===== src/rtl/mem_arbiter.sv =====
// Two-port (fetch/data) arbiter in front of one single-port synchronous RAM.
// Data wins contention unless fetch has been starved for STARVE_MAX cycles.
module mem_arbiter #(
    parameter int ADDR_W     = 10,
    parameter int STARVE_MAX = 3
) (
    input  logic              i_clk,
    input  logic              i_rst_n,

    input  logic              i_if_req,
    input  logic [31:0]       i_if_addr,
    output logic              o_if_gnt,
    output logic              o_if_rvalid,
    output logic              o_if_err,
    output logic [31:0]       o_if_rdata,

    input  logic              i_d_req,
    input  logic              i_d_we,
    input  logic [3:0]        i_d_be,
    input  logic [31:0]       i_d_addr,
    input  logic [31:0]       i_d_wdata,
    output logic              o_d_gnt,
    output logic              o_d_rvalid,
    output logic              o_d_err,
    output logic [31:0]       o_d_rdata,

    output logic              o_mem_en,
    output logic              o_mem_we,
    output logic [3:0]        o_mem_be,
    output logic [ADDR_W-1:0] o_mem_addr,
    output logic [31:0]       o_mem_wdata,
    input  logic [31:0]       i_mem_rdata
);

    localparam int CNT_W = (STARVE_MAX < 2) ? 1 : $clog2(STARVE_MAX + 1);
    localparam logic [CNT_W-1:0] CNT_MAX = CNT_W'(STARVE_MAX);

    logic [CNT_W-1:0] starve_cnt;
    logic [CNT_W-1:0] starve_nxt;

    logic own_if_q;
    logic own_d_q;
    logic err_q;
    logic rd_q;

    logic if_err;
    logic d_err;
    logic fetch_forced;
    logic if_gnt;
    logic d_gnt;
    logic gnt_err;
    logic gnt_rd;

    // Word address only; byte offset bits are deliberately ignored.
    logic unused_addr_lsbs;
    assign unused_addr_lsbs = ^{i_if_addr[1:0], i_d_addr[1:0]};

    assign if_err = |i_if_addr[31:ADDR_W+2];
    assign d_err  = |i_d_addr[31:ADDR_W+2];

    assign fetch_forced = i_if_req && (starve_cnt == CNT_MAX);

    always_comb begin
        d_gnt  = 1'b0;
        if_gnt = 1'b0;
        if (i_rst_n) begin
            d_gnt  = i_d_req && !fetch_forced;
            if_gnt = i_if_req && !d_gnt;
        end
    end

    assign o_if_gnt = if_gnt;
    assign o_d_gnt  = d_gnt;

    assign gnt_err = (d_gnt && d_err) || (if_gnt && if_err);
    assign gnt_rd  = if_gnt || (d_gnt && !i_d_we);

    always_comb begin
        o_mem_en    = 1'b0;
        o_mem_we    = 1'b0;
        o_mem_be    = 4'h0;
        o_mem_addr  = '0;
        o_mem_wdata = 32'h0;
        if (d_gnt && !d_err) begin
            o_mem_en    = 1'b1;
            o_mem_we    = i_d_we;
            o_mem_be    = i_d_be;
            o_mem_addr  = i_d_addr[ADDR_W+1:2];
            o_mem_wdata = i_d_wdata;
        end else if (if_gnt && !if_err) begin
            o_mem_en    = 1'b1;
            o_mem_be    = 4'hF;
            o_mem_addr  = i_if_addr[ADDR_W+1:2];
        end
    end

    always_comb begin
        starve_nxt = '0;
        if (i_if_req && !if_gnt) begin
            if (starve_cnt == CNT_MAX) begin
                starve_nxt = starve_cnt;
            end else begin
                starve_nxt = starve_cnt + CNT_W'(1);
            end
        end
    end

    always_ff @(posedge i_clk or negedge i_rst_n) begin
        if (!i_rst_n) begin
            starve_cnt <= '0;
            own_if_q   <= 1'b0;
            own_d_q    <= 1'b0;
            err_q      <= 1'b0;
            rd_q       <= 1'b0;
        end else begin
            starve_cnt <= starve_nxt;
            own_if_q   <= if_gnt;
            own_d_q    <= d_gnt;
            err_q      <= gnt_err;
            rd_q       <= gnt_rd;
        end
    end

    // Read data is only forwarded for a clean read; writes and errors return 0.
    assign o_if_rvalid = own_if_q;
    assign o_if_err    = own_if_q && err_q;
    assign o_if_rdata  = (own_if_q && rd_q && !err_q) ? i_mem_rdata : 32'h0;

    assign o_d_rvalid  = own_d_q;
    assign o_d_err     = own_d_q && err_q;
    assign o_d_rdata   = (own_d_q && rd_q && !err_q) ? i_mem_rdata : 32'h0;

endmodule


===== config.mk =====
export PLATFORM = asap7
export DESIGN_NAME = mem_arbiter
export DESIGN_NICKNAME = d
export VERILOG_FILES = /design/src/rtl/mem_arbiter.sv
export SDC_FILE = /design/constraint.sdc
export NUM_CORES = 1
export LEC_CHECK = 0
export BUFFER_PORTS_ARGS = -buffer_cell BUFx2_ASAP7_75t_R
export CORE_MARGIN = 3
export CORE_UTILIZATION = 25
export CORNER = WC
export DETAILED_ROUTE_END_ITERATION = 6
export HOLD_SLACK_MARGIN = 6.0
export PLACE_DENSITY = 0.7
export REMOVE_ABC_BUFFERS = 1
export SETUP_SLACK_MARGIN = 50.0
export SYNTH_ARGS = -nofsm -noshare
export SYNTH_HDL_FRONTEND = slang
export SYNTH_SLANG_ARGS = --single-unit

===== constraint.sdc =====
# times in ps, capacitances in fF
create_clock -name i_clk -period 850 [get_ports i_clk]
set_input_delay 85 -clock i_clk [delete_from_list [all_inputs] [get_ports i_clk]]
set_output_delay 85 -clock i_clk [all_outputs]
set_load 5 [all_outputs]

==> results of run 1 <==
[path summary, 6_finish.rpt]
kind,to,slack [ps],cells after the start,startpoint
hold reg to reg,starve_cnt[1]$_DFFE_PN0P_,114,1,starve_cnt[1]$_DFFE_PN0P_
hold / removal,starve_cnt[0]$_DFFE_PN0P_,32,1,i_rst_n
setup / recovery,o_mem_wdata[13],236,5,starve_cnt[0]$_DFFE_PN0P_
min in group i_clk,rd_q$_DFF_PN0_,47,2,i_d_we
max in group asynchronous,o_d_rvalid$_DFF_PN0_,800,1,i_rst_n
setup reg to reg,err_q$_DFF_PN0_,465,4,starve_cnt[0]$_DFFE_PN0P_
[area by class of cell]
class | instances | share of cell area, %
Timing Repair Buffer | 252 | 49.8
Multi-Input combinational cell | 142 | 37.0
Sequential cell | 6 | 6.17
Tap cell | 60 | 4.74
Inverter | 8 | 0.949
Tie cell | 6 | 0.711
Clock buffer | 3 | 0.593
[critical path: cells and delay by family, from the launching register on]
kind            cells  cell delay (ps)
compound gates      1               72
buf+inv             1               44
simple gates        3              241
flops               1              112
[kinds of logic (layout without fill, tap and decap cells)]
family          Yosys count  in the layout
buf+inv                  26            263
compound gates           22             22
simple gates            120            120
flops                     6              6
other cells               1              6
[metrics by stage]
stage                     instance area, sq um  total power, mW  utilization [%]
after global routing                      36.9           0.0274             54.1
after detailed placement                  36.7           0.0216             53.7
after global placement                    36.7           0.0214             53.7
after floorplan                           16.5           0.0109                -
final                                     36.9           0.0263             54.1
after CTS                                 36.9           0.0265             54.1
[cell usage in the layout (no fill, tap or decap), types with 2 or more instances in the layout]
cell type	count
AO33x2	10
AND3x1	4
INVx1	8
OAI21x1	2
NOR2x1	4
DFFASRHQNx1	6
TIEHIx1	6
AO21x1	2
BUFx2	255
AO32x1	4
AND2x2	97
OR4x1	9
[power breakdown]
part,internal (mW),switching (mW)
registers,0.00510,0.000466
clock network,0.00277,0.00209
logic,0.00853,0.00669
[sequential cells by signal, summed over array words and instances (netlist names)]
name         cells
o_if_rvalid      1
o_d_rvalid       1
rd_q             1
err_q            1
starve_cnt       2
[layer usage]
metal / track usage [%] / routed length (um)
M7: 0 / 0
M6: 0 / 0
M5: 3.87 / 112
M4: 17.2 / 617
M3: 7.76 / 308
M2: 12.4 / 396
==> results.md, run 1 <==
- Actual slew at the worst max-slew pin: 180 ps
- Die Width: 14.5 um
- Fin Setup TNS: 0 ps
- DRC: 0
- Area delta synth->final: 105%
- Count leader, synth: AND2x2
- Gr ovfl total: 0
- Leakage power total: 679 nW
- Die Ht: 14.5 um
- Post-DRT Antenna Nets: 0
- Dominant cells by area after synthesis: AND2x2, DFFASRHQNx1, AO33x2, OR4x1, BUFx2
- Unrepaired setup endpoints after global routing: false
- Pre-CTS setup slack: 297 ps
- Final hold violation count: 0
- Register area share after synthesis: 12.6%
- Number of global-route vias before repair: 2,669
- H-tree levels: 1
- Async S/R FF share, synth: 100%
- Initial Util: 26.4%
- Hold WS: 31.9 ps
- CP peak stage delay: 137 ps
- Tmin final: 614 ps
- XOR/XNOR Fraction of Synth Area: 0%
- Netlist cell types: 24
- Routability Congestion: 0.577
- Skew final: 2.63 ps
- Post-synth top flop: DFFASRHQNx1
- Share of layout cells above drive strength 1: 87.8%
- CTS tree: done
- Number of max-cap violations: 0
- Placed Cells: 474
- Num CTS Buffers: 3
- Overall routing resource usage: 7.85%
- Outcome: finished, final reports clean
- Synth top area share: 47.1%
- Slowest CP cell: AND4x2
- Clock sink count: 6
- Fmax: 1630 MHz
- IR drop worst, VDD: 0.266 mV
- Post-Synthesis Cells: 175
- Clock Latency Late Sink: 52 ps
- Main combinational cell family by area after synthesis: simple AND/OR/NAND/NOR gates
- # port buffers: 250
- Post-synthesis adder-cell area fraction: 0%
- Nets@finish: 556
- Largest net degree at the start of global routing: 35
- Final period utilization: 72.2%
- Core Box Area: 68.2 sq um
- Critical Path Sink Type: output pin
- Startpoint types: flip-flop
- Row count: 30
- YS warnings: 1
- Boundary Pins: 255
- Hold Crit Class: in2async
- Post-cts sizing count: 0
- Cell breakdown of the critical path: OR2x2, OA211x2, AND4x2, AND2x2, BUFx2
- Average size of a mapped cell: 0.103 sq um
- Die area: 210 sq um
- Cell Area, Synth: 18.0 sq um
- Post-Route WL: 1440 um
- Drt via density: 5.53
- Final setup margin: 236 ps
- Simple-gate share of the synthesized area: 59.6%
- Post-synth top cells: AND2x2, BUFx2, AO33x2
- Clock Path Buffers: 2
- Antenna diodes: 0
- Compound-Gate Fraction of Synth Area: 16.2%
- Worst Path Required: 765 ps
- Area leader, netlist: AND2x2
- Slew HR: 43.8%
- Largest fanout on the critical path: 34
- Non-Filler Instances: 477
- Register area: 2.27 sq um
- Drt wl/cell: 3.01 um
- First-pass GRT wire length: 1940 um
- Via count: 2,639
- Synthesized flop and latch total: 6
- Post-DP HPWL: 1360 um
- Crit path DAT: 529 ps
- Crit Path Class: reg2out
- CTS Hold Bufs: 0
- Area taken by multi-input logic gates: 13.7 sq um
- Max-slew violations: 0
- DRT iter0 DRCs: 42
- Reg clk slew, reported paths: 18 ps
- Final setup viols: 0
- Pwr per Cell Area: 714 nW/um^2
- Setup bufs post-CTS: 0
- Detailed Routing Iterations Pass 1: 4
- Fillers: 405
- Root Driver: BUFx2
(Power assumes the default switching activity.)
==> inputs of run 2 (changes only) <==
Clock period 850 ps to 620 ps, I/O delays scaled along.
==> run 2 against run 1 <==
Effect of this change:
- worst setup slack worse by 160 ps
- clock power is 38% higher
- wire length is 1.6% higher
- sequential power is 37% higher
- largest cell class unchanged
- highest routed layer unchanged
==> results.md, run 2 (synthesis results as in run 1) <==
- CTS Hold Bufs: 0 (unchanged)
- Outcome: finished, final reports clean
- Initial Util: 26.4% (unchanged)
- Leakage power total: 681 nW (+0.30%)
- Hold Crit Class: in2async
- Post-DRT Antenna Nets: 0 (unchanged)
- Drt wl/cell: 3.05 um (+1.4%)
- Post-Route WL: 1460 um (+1.6%)
- DRC: 0 (unchanged)
- IR drop worst, VDD: 0.319 mV (+20%)
- Boundary Pins: 255 (unchanged)
- Most frequent cells in the layout: BUFx2, AND2x2, AO33x2, OR4x1, INVx1
- DRT iter0 DRCs: 35 (-17%)
- Final hold violation count: 0 (unchanged)
- Core Box Area: 68.2 sq um (unchanged)
- # port buffers: 250 (unchanged)
- Max-slew violations: 0 (unchanged)
- Detailed Routing Iterations Pass 1: 4 (unchanged)
- Nets@finish: 557 (+0.18%)
- Final period utilization: 88.3%
- First-pass GRT wire length: 1950 um (+0.21%)
- Share of layout cells above drive strength 1: 87.8% (about the same)
- Worst R2R Path Depth: 4 (unchanged)
- CTS tree: done
- Fmax: 1830 MHz
- Most common cell after layout, fill and taps aside: BUFx2
- Final setup viols: 0 (unchanged)
- Row count: 30 (unchanged)
- Area delta synth->final: 105%
- Die area: 210 sq um (unchanged)
- Tmin final: 548 ps
- Fin Setup TNS: 0 ps (unchanged)
- Setup bufs post-CTS: 0 (unchanged)
- M4 routed WL: 628 um (+1.8%)
- Largest fanout on the critical path: 19 (-44%)
- M2 WL: 389 um (-1.8%)
- Clock Path Buffers: 2 (unchanged)
- Max reg flops: 2 (unchanged)
- Worst Path Required: 558 ps (-207 ps)
- Number of max-cap violations: 0 (unchanged)
- H-tree levels: 1 (unchanged)
- Reg clk slew, reported paths: 18 ps (about the same)
- Number of global-route vias before repair: 2,688 (+0.71%)
- Drt via density: 5.63 (+1.7%)
- Unrepaired setup endpoints after global routing: false
- Post-DP HPWL: 1360 um (+0.35%)
- Design Area, Final: 37.0 sq um (+0.32%)
- Critical Path Sink Type: output pin
- Slew HR: 45.0% (+1.2 points)
- Die Ht: 14.5 um (unchanged)
- Routability Congestion: 0.579 (+0.43%)
- Crit path DAT: 486 ps (-43 ps)
- Clock Latency Late Sink: 52 ps (about the same)
- Pwr per Cell Area: 972 nW/um^2 (+36%)
- R2R Path End: err_q$_DFF_PN0_
- Via count: 2,690 (+1.9%)
- Actual slew at the worst max-slew pin: 176 ps (-3.81 ps)
- Antenna diodes: 0 (unchanged)
- Root Driver: BUFx2
- Startpoint types: flip-flop
- Top reg by flops: starve_cnt
- Num CTS Buffers: 3 (unchanged)
- Clock sink count: 6 (unchanged)
- Overall routing resource usage: 7.92% (+0.074 points)
- Largest net degree at the start of global routing: 33 (-5.7%)
- M3 wire len: 334 um (+8.4%)
- Crit Path Class: reg2out
- Die Width: 14.5 um (unchanged)
- Placed inst area: 36.7 sq um (unchanged)
- Reg2Reg Setup Slack: 237 ps (-228 ps)
- Max layer used: M5
- Gr ovfl total: 0 (unchanged)
- Worst r2r src: starve_cnt[0]$_DFFE_PN0P_
- Skew final: 2.80 ps (+0.168 ps)
## run 2: critical path, stage by stage (launching register included)
cell         delay [ps]
DFFASRHQNx1         112
OR2x2                45
OA211x2              73
AND4x2              106
AND2x2               47
BUFx2                44
## run 2: worst max path at each step
| stage | from | endpoint | slack [ps] | cells after the start |
|---|---|---|---|---|
| 3_3_place_gp | starve_cnt[0]$_DFFE_PN0P_ | o_mem_wdata[25] | 91 | 5 |
| 3_5_place_dp | starve_cnt[0]$_DFFE_PN0P_ | o_mem_wdata[25] | 88 | 5 |
| 2_1_floorplan | starve_cnt[0]$_DFFE_PN0P_ | o_mem_en | 133 | 4 |
| 6_report | starve_cnt[0]$_DFFE_PN0P_ | o_mem_wdata[16] | 72 | 5 |
| 4_1_cts | starve_cnt[0]$_DFFE_PN0P_ | o_mem_wdata[25] | 72 | 5 |
| 5_1_grt | starve_cnt[0]$_DFFE_PN0P_ | o_mem_wdata[26] | 52 | 5 |
## run 2: through the flow
| step | utilization, % | power [mW] | cells | hold WS (ps) | worst slack (ps) |
|---|---|---|---|---|---|
| 2_1_floorplan | - | 0.0148 | 162 | 33.8 | 133 |
| 3_3_place_gp | 53.7 | 0.0291 | 474 | 65.5 | 91.3 |
| 3_5_place_dp | 53.7 | 0.0294 | 474 | 65.7 | 88.1 |
| 4_1_cts | 54.2 | 0.0362 | 478 | 8.71 | 71.7 |
| 5_1_grt | 54.2 | 0.0375 | 478 | 8.69 | 52.5 |
| 6_report | 54.2 | 0.0360 | 478 | 8.68 | 72.3 |
## run 2: per-layer routing
| layer | GRT usage, % | vias to the layer above |
|---|---|---|
| M4 | 17.3 | 61 |
| M1 | - | 1073 |
| M6 | 0 | 0 |
| M2 | 12.3 | 1244 |
| M7 | 0 | - |
| M3 | 8.21 | 312 |
| M5 | 3.66 | 0 |
## run 2: where the power goes
| group | switching [mW] | internal, mW | total [mW] |
|---|---|---|---|
| clock | 0.00293 | 0.00380 | 0.00673 |
| combinational | 0.00921 | 0.0117 | 0.0216 |
| sequential | 0.000643 | 0.00699 | 0.00765 |
| total | 0.0128 | 0.0225 | 0.0360 |
## run 2: final cells by class
cell class	instances	area, sq um
clock buffers	3	0.219
well taps	60	1.75
tie cells	6	0.262
multi-input cells	143	13.8
repair buffers	252	18.4
flip-flops and latches	6	2.27
inverters	8	0.350
fillers	388	31.2
## run 2: what timing repair did
item                       CTS  global route
setup endpoints to repair   34             0
hold endpoints to repair     0             0
resized for setup            1             0
